## src/rtl/soc_run_sequencer.sv

```systemverilog
// Run sequencer for the MCU test harness: walks the SoC through reset, boot and run,
// and ends the run on a firmware exit write or on the watchdog.
module soc_run_sequencer #(
  parameter int unsigned RESET_WAIT_CYCLES = 4,
  parameter int unsigned BOOT_DELAY_CYCLES = 8,
  parameter int unsigned MAX_CYCLES        = 0
) (
  input  logic        clk,
  input  logic        rst_n,
  input  logic        boot_select_i,
  output logic        soc_rst_no,
  output logic        fetch_enable_o,
  output logic        boot_select_o,
  input  logic        req_i,
  input  logic        we_i,
  input  logic [3:0]  addr_i,
  input  logic [31:0] wdata_i,
  output logic        gnt_o,
  output logic        rvalid_o,
  output logic [31:0] rdata_o,
  output logic        exit_valid_o,
  output logic [31:0] exit_value_o,
  output logic        timeout_o
);

  typedef enum logic [1:0] {HOLD, BOOT, RUN, DONE} state_e;

  state_e      state_q, state_d;
  logic [31:0] cnt_q, cnt_d;
  logic [31:0] cycle_cnt_q, cycle_cnt_d;
  logic [31:0] exit_reg_q, exit_reg_d;
  logic        soc_rst_n_q, soc_rst_n_d;
  logic        fetch_en_q, fetch_en_d;
  logic        boot_sel_q, boot_sel_d;
  logic        rvalid_q, rvalid_d;
  logic [31:0] rdata_q, rdata_d;
  logic        exit_valid_q, exit_valid_d;
  logic [31:0] exit_value_q, exit_value_d;
  logic        timeout_q, timeout_d;

  logic        wr_en;
  logic        wr_exit_ctrl;
  logic        wr_exit_value;
  logic        wdog_hit;
  logic [31:0] rd_data;
  logic        unused_addr_bits;

  // Byte offsets are word aligned, so the low address bits carry no information.
  assign unused_addr_bits = ^addr_i[1:0];

  assign gnt_o         = req_i;
  assign wr_en         = req_i && we_i && ((state_q == BOOT) || (state_q == RUN));
  assign wr_exit_ctrl  = wr_en && (addr_i[3:2] == 2'd0) && wdata_i[0];
  assign wr_exit_value = wr_en && (addr_i[3:2] == 2'd1);
  assign wdog_hit      = (MAX_CYCLES != 0) && (cycle_cnt_q == 32'(MAX_CYCLES - 1));

  always_comb begin
    rd_data = '0;
    case (addr_i[3:2])
      2'd0:    rd_data = {31'b0, exit_valid_q};
      2'd1:    rd_data = exit_reg_q;
      2'd2:    rd_data = {31'b0, boot_sel_q};
      2'd3:    rd_data = cycle_cnt_q;
      default: rd_data = '0;
    endcase
  end

  always_comb begin
    state_d      = state_q;
    cnt_d        = cnt_q;
    cycle_cnt_d  = cycle_cnt_q;
    exit_reg_d   = exit_reg_q;
    soc_rst_n_d  = soc_rst_n_q;
    fetch_en_d   = fetch_en_q;
    boot_sel_d   = boot_sel_q;
    exit_valid_d = exit_valid_q;
    exit_value_d = exit_value_q;
    timeout_d    = timeout_q;
    rvalid_d     = req_i;
    rdata_d      = (req_i && !we_i) ? rd_data : '0;

    if (wr_exit_value) begin
      exit_reg_d = wdata_i;
    end

    case (state_q)
      HOLD: begin
        soc_rst_n_d = 1'b0;
        fetch_en_d  = 1'b0;
        if (cnt_q == 32'(RESET_WAIT_CYCLES - 1)) begin
          state_d     = BOOT;
          cnt_d       = '0;
          soc_rst_n_d = 1'b1;
          boot_sel_d  = boot_select_i;
        end else begin
          cnt_d = cnt_q + 32'd1;
        end
      end
      BOOT: begin
        if (cnt_q == 32'(BOOT_DELAY_CYCLES - 1)) begin
          state_d    = RUN;
          cnt_d      = '0;
          fetch_en_d = 1'b1;
        end else begin
          cnt_d = cnt_q + 32'd1;
        end
      end
      RUN: begin
        if (cycle_cnt_q != 32'hFFFF_FFFF) begin
          cycle_cnt_d = cycle_cnt_q + 32'd1;
        end
        // A firmware exit landing on the watchdog cycle takes priority over the timeout.
        if (wr_exit_ctrl) begin
          state_d      = DONE;
          fetch_en_d   = 1'b0;
          exit_valid_d = 1'b1;
          exit_value_d = exit_reg_q;
        end else if (wdog_hit) begin
          state_d      = DONE;
          fetch_en_d   = 1'b0;
          exit_valid_d = 1'b1;
          exit_value_d = 32'hFFFF_FFFF;
          timeout_d    = 1'b1;
        end
      end
      DONE: begin
        fetch_en_d = 1'b0;
      end
      default: state_d = HOLD;
    endcase
  end

  always_ff @(posedge clk or negedge rst_n) begin
    if (!rst_n) begin
      state_q      <= HOLD;
      cnt_q        <= '0;
      cycle_cnt_q  <= '0;
      exit_reg_q   <= '0;
      soc_rst_n_q  <= 1'b0;
      fetch_en_q   <= 1'b0;
      boot_sel_q   <= 1'b0;
      rvalid_q     <= 1'b0;
      rdata_q      <= '0;
      exit_valid_q <= 1'b0;
      exit_value_q <= '0;
      timeout_q    <= 1'b0;
    end else begin
      state_q      <= state_d;
      cnt_q        <= cnt_d;
      cycle_cnt_q  <= cycle_cnt_d;
      exit_reg_q   <= exit_reg_d;
      soc_rst_n_q  <= soc_rst_n_d;
      fetch_en_q   <= fetch_en_d;
      boot_sel_q   <= boot_sel_d;
      rvalid_q     <= rvalid_d;
      rdata_q      <= rdata_d;
      exit_valid_q <= exit_valid_d;
      exit_value_q <= exit_value_d;
      timeout_q    <= timeout_d;
    end
  end

  assign soc_rst_no     = soc_rst_n_q;
  assign fetch_enable_o = fetch_en_q;
  assign boot_select_o  = boot_sel_q;
  assign rvalid_o       = rvalid_q;
  assign rdata_o        = rdata_q;
  assign exit_valid_o   = exit_valid_q;
  assign exit_value_o   = exit_value_q;
  assign timeout_o      = timeout_q;

endmodule
```

## config.mk

```make
export PLATFORM = asap7
export DESIGN_NAME = soc_run_sequencer
export DESIGN_NICKNAME = d
export VERILOG_FILES = /design/src/rtl/soc_run_sequencer.sv
export SDC_FILE = /design/constraint.sdc
export NUM_CORES = 1
export LEC_CHECK = 0
export CORE_UTILIZATION = 60
export CORNER = WC
export CTS_BUF_LIST = BUFx2_ASAP7_75t_R BUFx4_ASAP7_75t_R BUFx8_ASAP7_75t_R
export DETAILED_ROUTE_END_ITERATION = 12
export DONT_BUFFER_PORTS = 1
export HOLD_SLACK_MARGIN = 5.0
export PLACE_DENSITY = 0.75
export SLEW_MARGIN = 20
export SYNTH_ARGS = -nofsm -noshare
export SYNTH_HDL_FRONTEND = slang
export SYNTH_SLANG_ARGS = --single-unit
```

## constraint.sdc

```tcl
# times in ps, capacitances in fF
create_clock -name clk -period 1040 [get_ports clk]
set_clock_uncertainty 5 [all_clocks]
set_input_delay 208 -clock clk [delete_from_list [all_inputs] [get_ports clk]]
set_output_delay 208 -clock clk [all_outputs]
set_load 1 [all_outputs]
```

# Word level (Yosys, flattened, before mapping)
# Cells that the tools add are included.
[op_classes]
add_sub_neg = 2
mul = 0
div_mod_pow = 0
n_lt_le_gt_ge = 0
eq_ne = 12
shift = 0
n_mux = 15
bitwise = 0
n_reduce_logical = 18
[op_table]
columns = ["cell", "count"]
rows = [
  ["$mux W32", 4],
  ["$pmux W32 S4", 1],
  ["$add A32 B1 Y32 const B", 2],
  ["$pmux W32 S2", 1],
  ["$eq A32 B2 Y1 const B", 1],
  ["$eq A32 B3 Y1 const B", 1],
  ["$ne A32 B32 Y1 const B", 1],
  ["$eq A2 B2 Y1 const B", 4],
  ["$reduce_and A2 Y1", 4],
  ["$logic_and A1 B1 Y1", 6],
  ["$mux W2", 3],
  ["$pmux W2 S3", 1],
  ["$eq A2 B1 Y1 const B", 2],
  ["$logic_not A2 Y1", 2],
  ["$mux W1", 4],
  ["$ne A2 B2 Y1 const B", 2],
  ["$reduce_and A4 Y1", 1],
  ["$pmux W1 S3", 1],
  ["$reduce_bool A3 Y1", 1],
  ["$ne A2 B1 Y1 const B", 1],
  ["$reduce_bool A2 Y1", 1],
  ["$reduce_or A2 Y1", 1],
  ["$logic_not A1 Y1", 1],
  ["$logic_or A1 B1 Y1", 1],
]
[word_totals]
register_bits = 167
latchBits = 0
ram_bits = 0
romBits = 0
output_inout_bits = 71
word_cells = 58
n_memories = 0

# Longest topological paths before layout
# Gate-level depths: netlist of the first run.
[depth]
ltp_word = 7
ltp_mapped = 8
mapped_depth_nobuf = 5

# Worst setup path after synthesis of the first run
# Ideal clock, no wire load.
[synth_path]
path_type = "register to register"
startpoint = "register cycle_cnt_q[1]"
endpoint = "register cycle_cnt_q[22]"
setup_ps = 34.5
t_arrival_ps = 501.2
required_ps = 1000.5
slack_ps = 499.3
path_stages_with_launch = 8
n_path_buf = 2
cell_sequence = "DFFASRHQNx1 > OR5x1 > BUFx3 > OR4x1 > OR3x1 > BUFx6f > OR4x1 > XOR2x2"
[synth_via]
elab_chain_cells = 2
[synth_rtl]
columns = ["element", "line_no", "rtl"]
rows = [
  ["start: declaration", "30", "logic [31:0] cycle_cnt_q, cycle_cnt_d;"],
  ["start signal: assignment", "150", "cycle_cnt_q <= cycle_cnt_d;"],
  ["branches (longest 2 deep; another with $add A32 B1 Y32)", "n/a", ""],
]
# Several ways; the timed one is not identified.
# A chain may end at the register's enable or synchronous reset.

# Worst setup path after layout of the first run
[layout_path]
startpoint = "register state_q[1]"
endpoint = "register exit_reg_q[30]"
[layout_via]
elab_chain_cells = 4
[layout_rtl]
columns = ["element", "line_no", "rtl"]
rows = [
  ["start: declaration", "28", "state_e state_q, state_d;"],
  ["start signal: assignment", "148", "state_q <= state_d;"],
  ["$eq A2 B1 Y1 / $eq A2 B2 Y1 (equally long branches)", "52", "assign wr_en = req_i && we_i && ((state_q == BOOT) || (state_q == RUN));"],
  ["$logic_or A1 B1 Y1 *", "52", ""],
  ["$logic_and A1 B1 Y1 *", "52", ""],
  ["$logic_and A1 B1 Y1 *", "54", "assign wr_exit_value = wr_en && (addr_i[3:2] == 2'd1);"],
  ["end signal: assignment", "151", "exit_reg_q <= exit_reg_d;"],
  ["end: declaration", "31", "logic [31:0] exit_reg_q, exit_reg_d;"],
]
# Every way passes the cells marked *; elsewhere a longest branch is shown, timed or not.

==> impl_metrics.csv, run 1 <==
group,metric,value,unit
critical_path,crit_path_end_kind,"flip-flop",
floorplan,fp.dieW,16.0,um
critical_path,worstPathArrival,731,ps
timing,period_share,60.9,%
cts,cts_tree,"done",
finish,layout-drive-gt1-share,20.0,%
cts,clock_latency,115,ps
critical_path,crit_type,"flip-flop to flip-flop",
finish,final_core_util,66.4,%
timing,max_freq,1580,MHz
cts,cts_buffer_depth,2,
worst_hold_path,hold_path.class,"input port to async pin",
cts,cts_max_level,4,
synth,yosysUniqueCellTypes,28,
floorplan,row_count,51,
detailed_routing,drtAntennaViolNets,0,
global_routing,grt_max_degree,168,
detailed_routing,routed_via_density,7.20,
timing,maxSlewViolCount,0,
finish,mostFrequentLayoutCells,"DFFASRHQNx1, TIEHIx1, INVx1, OR3x1, NOR2x1",
floorplan,coreArea,193,um^2
timing,worst_pin_slew,274,ps
synth,avgSynthCellArea,0.152,um^2
timing,hold_viol_final,0,
synth,ys.flop_type,"DFFASRHQNx1",
timing,min_period,633,ps
synth,ys_seq_area_share,53.5,%
detailed_routing,vias,7283,
timing,maxSlewHeadroom,14.4,%
placed_design,dpl.hpwl,1470,um
detailed_routing,wl_m4,225,um
floorplan,dieArea,257,um^2
global_routing,grt_use_total,9.90,%
timing,rsz0062_at_grt,"false",
synth,synth_seq_cells,167,
synth,ys_async_sr_fraction,100,%
detailed_routing,wl_m3,1070,um
pwr,cellPowerDensity,2450,nW/um^2
finish,synthToLayoutAreaGrowth,8.05,%
global_routing,grt_overflow_total,0,
global_routing,m4_usage,3.67,%
global_routing,use_m2,21.9,%
outcome,status,"finished clean",
critical_path,path_max_fanout,28,
synth,netlist_area,118,um^2
floorplan,initial_utilization,61.4,%
cts,cts_buffers,17,
placed_design,numPortBuffers,0,
detailed_routing,wl_m2,734,um
cts,root_buffer,"BUFx4",
global_routing,grt-busiest-layer,"M2",
global_routing,grt_pass1_vias,6741,
critical_path,rrSetupSlack,407,ps
finish,final_nets,939,
timing,setup_viol,0,
cts,cts.clk_slew.worst_paths,26,ps
floorplan,die_h,16.0,um
cts,cts_resized,0,
pwr,max-vdd-ir-drop,0.000950,V
job,drv_cap,0,
global_routing,m3_usage,20.6,%
cts,cts_sinks,167,
critical_path,cp.required,1138,ps
detailed_routing,wire_per_inst,2.07,um
cts,hold_buffers,0,
floorplan,num_io_pins,112,
finish,diodes,0,
cts,cts_setup_buffers,0,
pwr,p_leak,1120,nW
critical_path,worst_setup_path_start_kind,"flip-flop",
timing,hold_ws,53.6,ps
placed_design,gp_congestion,0.554,
detailed_routing,totalWireLength,2100,um
global_routing,grt_first_pass_wirelength,3340,um
synth,yosys_warnings,1,
timing,tns,0,ps
synth,synthCells,778,
detailed_routing,route.detailed.drc,0,
detailed_routing,dr.pass1.iters,4,
detailed_routing,drtIter0Drc,275,
synthesized netlist by cell type, drive strengths merged (12+ instances only):
cell type / instances / area (um^2)
DFFASRHQN: 167 / 63.3
BUF: 73 / 5.48
OR2: 12 / 1.05
OA21: 37 / 3.78
NOR2: 46 / 4.02
OR3: 67 / 5.86
XOR2: 35 / 5.61
AND2: 12 / 1.05
OA211: 35 / 4.08
OR5: 15 / 1.75
INV: 110 / 4.81
AO21: 34 / 2.97
NAND2: 44 / 3.85
OR4: 31 / 3.16
XNOR2: 12 / 1.92
worst paths after layout:
path,end,from,cells after the start
max,exit_reg_q[30],state_q[1],6
min reg2reg,exit_valid_o,exit_valid_o,1
max in group asynchronous,exit_value_o[13],rst_n,0
min in group clk,rvalid_o,req_i,0
min,exit_value_o[28],rst_n,0
max reg2reg,exit_reg_q[30],state_q[1],6
routing by layer:
| metal | part of all wire [%] | up-vias |
|---|---|---|
| M3 | 51 | 479 |
| M5 | 3.0 | 0 |
| M2 | 35 | 4119 |
| M6 | 0 | 0 |
| M7 | 0 | - |
| M4 | 11 | 72 |
| M1 | - | 2613 |
cells by family (layout without fill, tap and decap cells):
group	count (synthesis)	in the layout	synth area share, %
and+or+nand+nor	254	254	20.2
buffers and inverters	183	149	8.70
DFF	167	167	53.5
AOI/OAI and AO/OA	125	125	11.1
xor gates and xnor gates	47	47	6.37
other	2	168	0.0740
worst max-delay path: stages (launching register included):
cell         delay, ps
DFFASRHQNx1        153
XNOR2x2             83
OR3x1               49
NOR2x1              93
BUFx2              137
NOR2x1              41
AO21x1              42
registers in the layout, summed over array words and instances, names as in the netlist:
signal	count
cnt_q	32
rdata_o	32
exit_value_o	32
cycle_cnt_q	32
boot_select_o	1
fetch_enable_o	1
exit_valid_o	1
rvalid_o	1
soc_rst_no	1
state_q	2
exit_reg_q	32
per-stage QoR:
| stage | total power, mW | instances | instance area, um^2 | setup slack [ps] |
|---|---|---|---|---|
| after floorplan | 0.210 | 944 | 126 | 499 |
| after global placement | 0.211 | 979 | 123 | 424 |
| after detailed placement | 0.213 | 981 | 124 | 419 |
| after CTS | 0.314 | 1012 | 128 | 413 |
| after global routing | 0.323 | 1012 | 128 | 386 |
| final | 0.313 | 1012 | 128 | 407 |
power breakdown:
part / total [mW] / leakage [nW] / internal [mW] / switching [mW]
clock network: 0.102 / 72.7 / 0.0517 / 0.0506
registers: 0.151 / 350 / 0.136 / 0.0152
logic: 0.0592 / 701 / 0.0284 / 0.0301
final cells by class:
cell class	instances	area, um^2
inverters	110	4.81
clock inverters	9	0.627
multi-input cells	426	44.6
flip-flops and latches	167	63.3
clock buffers	22	3.47
tie cells	168	7.35
repair buffers	8	0.671
fillers	999	64.8
well taps	102	2.97
Note: power is estimated with default switching activity, not from simulation.
==> run 2, diff against run 1 <==
- clock period: 1040 -> 600 ps (I/O delays scaled with it)
==> run 2 against run 1 <==
- wire length down 2.3%
- global-route usage down 0.10 points
- largest power group unchanged
- critical path depth unchanged
==> impl_metrics.csv, run 2 (synthesis results as in run 1) <==
group,metric,value,unit
outcome,status,"finished clean",
timing,hold_viol_final,0,
placed_design,dp.cells,992,
cts,cts_buffers,17,
critical_path,crit_path_end_kind,"flip-flop",
pwr,cellPowerDensity,4220,nW/um^2
floorplan,fp.dieW,16.0,um
global_routing,grt_max_degree,168,
global_routing,grt_pass1_vias,6854,
placed_design,place_area,125,um^2
detailed_routing,vias,7394,
placed_design,gp_congestion,0.565,
finish,final_nets,989,
pwr,max-vdd-ir-drop,0.00157,V
timing,hold_ws,19.9,ps
floorplan,initial_utilization,61.4,%
timing,period_share,91.6,%
finish,mostFrequentLayoutCells,"DFFASRHQNx1, TIEHIx1, INVx1, OR3x1, BUFx2",
cts,cts.clk_slew.worst_paths,28,ps
finish,nFillCells,956,
placed_design,dpl.hpwl,1440,um
global_routing,grt_overflow_total,0,
critical_path,crit_type,"flip-flop to flip-flop",
floorplan,coreArea,193,um^2
detailed_routing,drtAntennaViolNets,0,
placed_design,numPortBuffers,0,
timing,max_freq,1820,MHz
cts,cts_max_level,4,
cts,cts_tree,"done",
detailed_routing,route.detailed.drc,0,
timing,maxSlewHeadroom,37.3,%
cts,cts_sinks,167,
cts,cts_setup_buffers,0,
detailed_routing,routed_via_density,6.96,
critical_path,r2r_start,"cycle_cnt_q[2]",
finish,postLayoutCellArea,133,um^2
detailed_routing,drtIter0Drc,170,
critical_path,cp.required,676,ps
floorplan,die_h,16.0,um
critical_path,worst_setup_path_start_kind,"flip-flop",
timing,min_period,550,ps
detailed_routing,dr.pass1.iters,4,
timing,setup_slack,50.1,ps
timing,tns,0,ps
job,drv_cap,0,
global_routing,grt_use_total,9.80,%
cts,cts_buffer_depth,2,
floorplan,row_count,51,
worst_hold_path,hold_path.class,"input port to async pin",
cts,root_buffer,"BUFx4",
critical_path,rrSetupSlack,50,ps
timing,setup_viol,0,
pwr,p_leak,1210,nW
cts,hold_buffers,36,
finish,layout-drive-gt1-share,24.2,%
placed_design,pre_cts_slack,59.3,ps
critical_path,path_max_fanout,7,
finish,stdcell_count,1063,
timing,maxSlewViolCount,0,
cts,clock_latency,117,ps
timing,worst_pin_slew,201,ps
finish,synthToLayoutAreaGrowth,12.1,%
floorplan,num_io_pins,112,
detailed_routing,totalWireLength,2050,um
critical_path,r2r_cells,6,
global_routing,grt_first_pass_wirelength,3310,um
timing,rsz0062_at_grt,"false",
critical_path,r2r_end,"cycle_cnt_q[18]",
detailed_routing,wire_per_inst,1.92,um
critical_path,worstPathArrival,626,ps
finish,diodes,0,
floorplan,dieArea,257,um^2
==> run 2: changes by cell type in the layout (fill, tap and decap cells not counted), sizes merged <==
cell and change:
INV +5, BUF +46
==> run 2: how the worst max path moves through the flow <==
stage               slack, ps  cells past startpoint         endpoint            from
CTS                        54                      6  cycle_cnt_q[18]  cycle_cnt_q[2]
global route               40                      6  cycle_cnt_q[18]  cycle_cnt_q[2]
detailed placement         59                      6  cycle_cnt_q[18]  cycle_cnt_q[2]
finish                     50                      6  cycle_cnt_q[18]  cycle_cnt_q[2]
floorplan                  59                      7  cycle_cnt_q[22]  cycle_cnt_q[1]
global placement           66                      6  cycle_cnt_q[18]  cycle_cnt_q[2]
==> run 2: layer usage <==
| layer | part of all wire [%] | wire, um | vias up | track usage [%] |
|---|---|---|---|---|
| M3 | 51 | 1040 | 465 | 19.8 |
| M1 | - | - | 2714 | - |
| M4 | 11 | 231 | 85 | 3.34 |
| M2 | 35 | 706 | 4130 | 22.1 |
| M6 | 0 | 0 | 0 | 0 |
| M5 | 3.6 | 73 | 0 | 3.03 |
| M7 | 0 | 0 | - | 0 |
==> run 2: per-stage QoR <==
step	power [mW]	util, %
after detailed placement	0.370	64.7
final	0.560	68.9
after global placement	0.368	64.6
after global routing	0.579	68.9
after floorplan	0.363	-
after CTS	0.560	68.4
==> run 2: critical path, stage by stage (launching register included) <==
cell and delay (ps):
DFFASRHQNx1 120, OR5x1 99, BUFx2 48, OR4x1 92, OR4x1 75, OR3x1 54, AOI21x1 20
==> run 2: area by class of cell <==
class	count	area (um^2)	share of cell area, %
Clock inverter	14	1.24	0.934
Tie cell	168	7.35	5.54
Inverter	110	4.81	3.63
Multi-Input combinational cell	426	44.6	33.6
Tap cell	102	2.97	2.24
Sequential cell	167	63.3	47.7
Clock buffer	18	3.08	2.32
Timing Repair Buffer	58	5.28	3.98
==> run 2: power breakdown <==
group,switching (mW),total (mW),internal (mW)
combinational,0.0607,0.117,0.0552
clock,0.0969,0.184,0.0868
sequential,0.0236,0.259,0.235
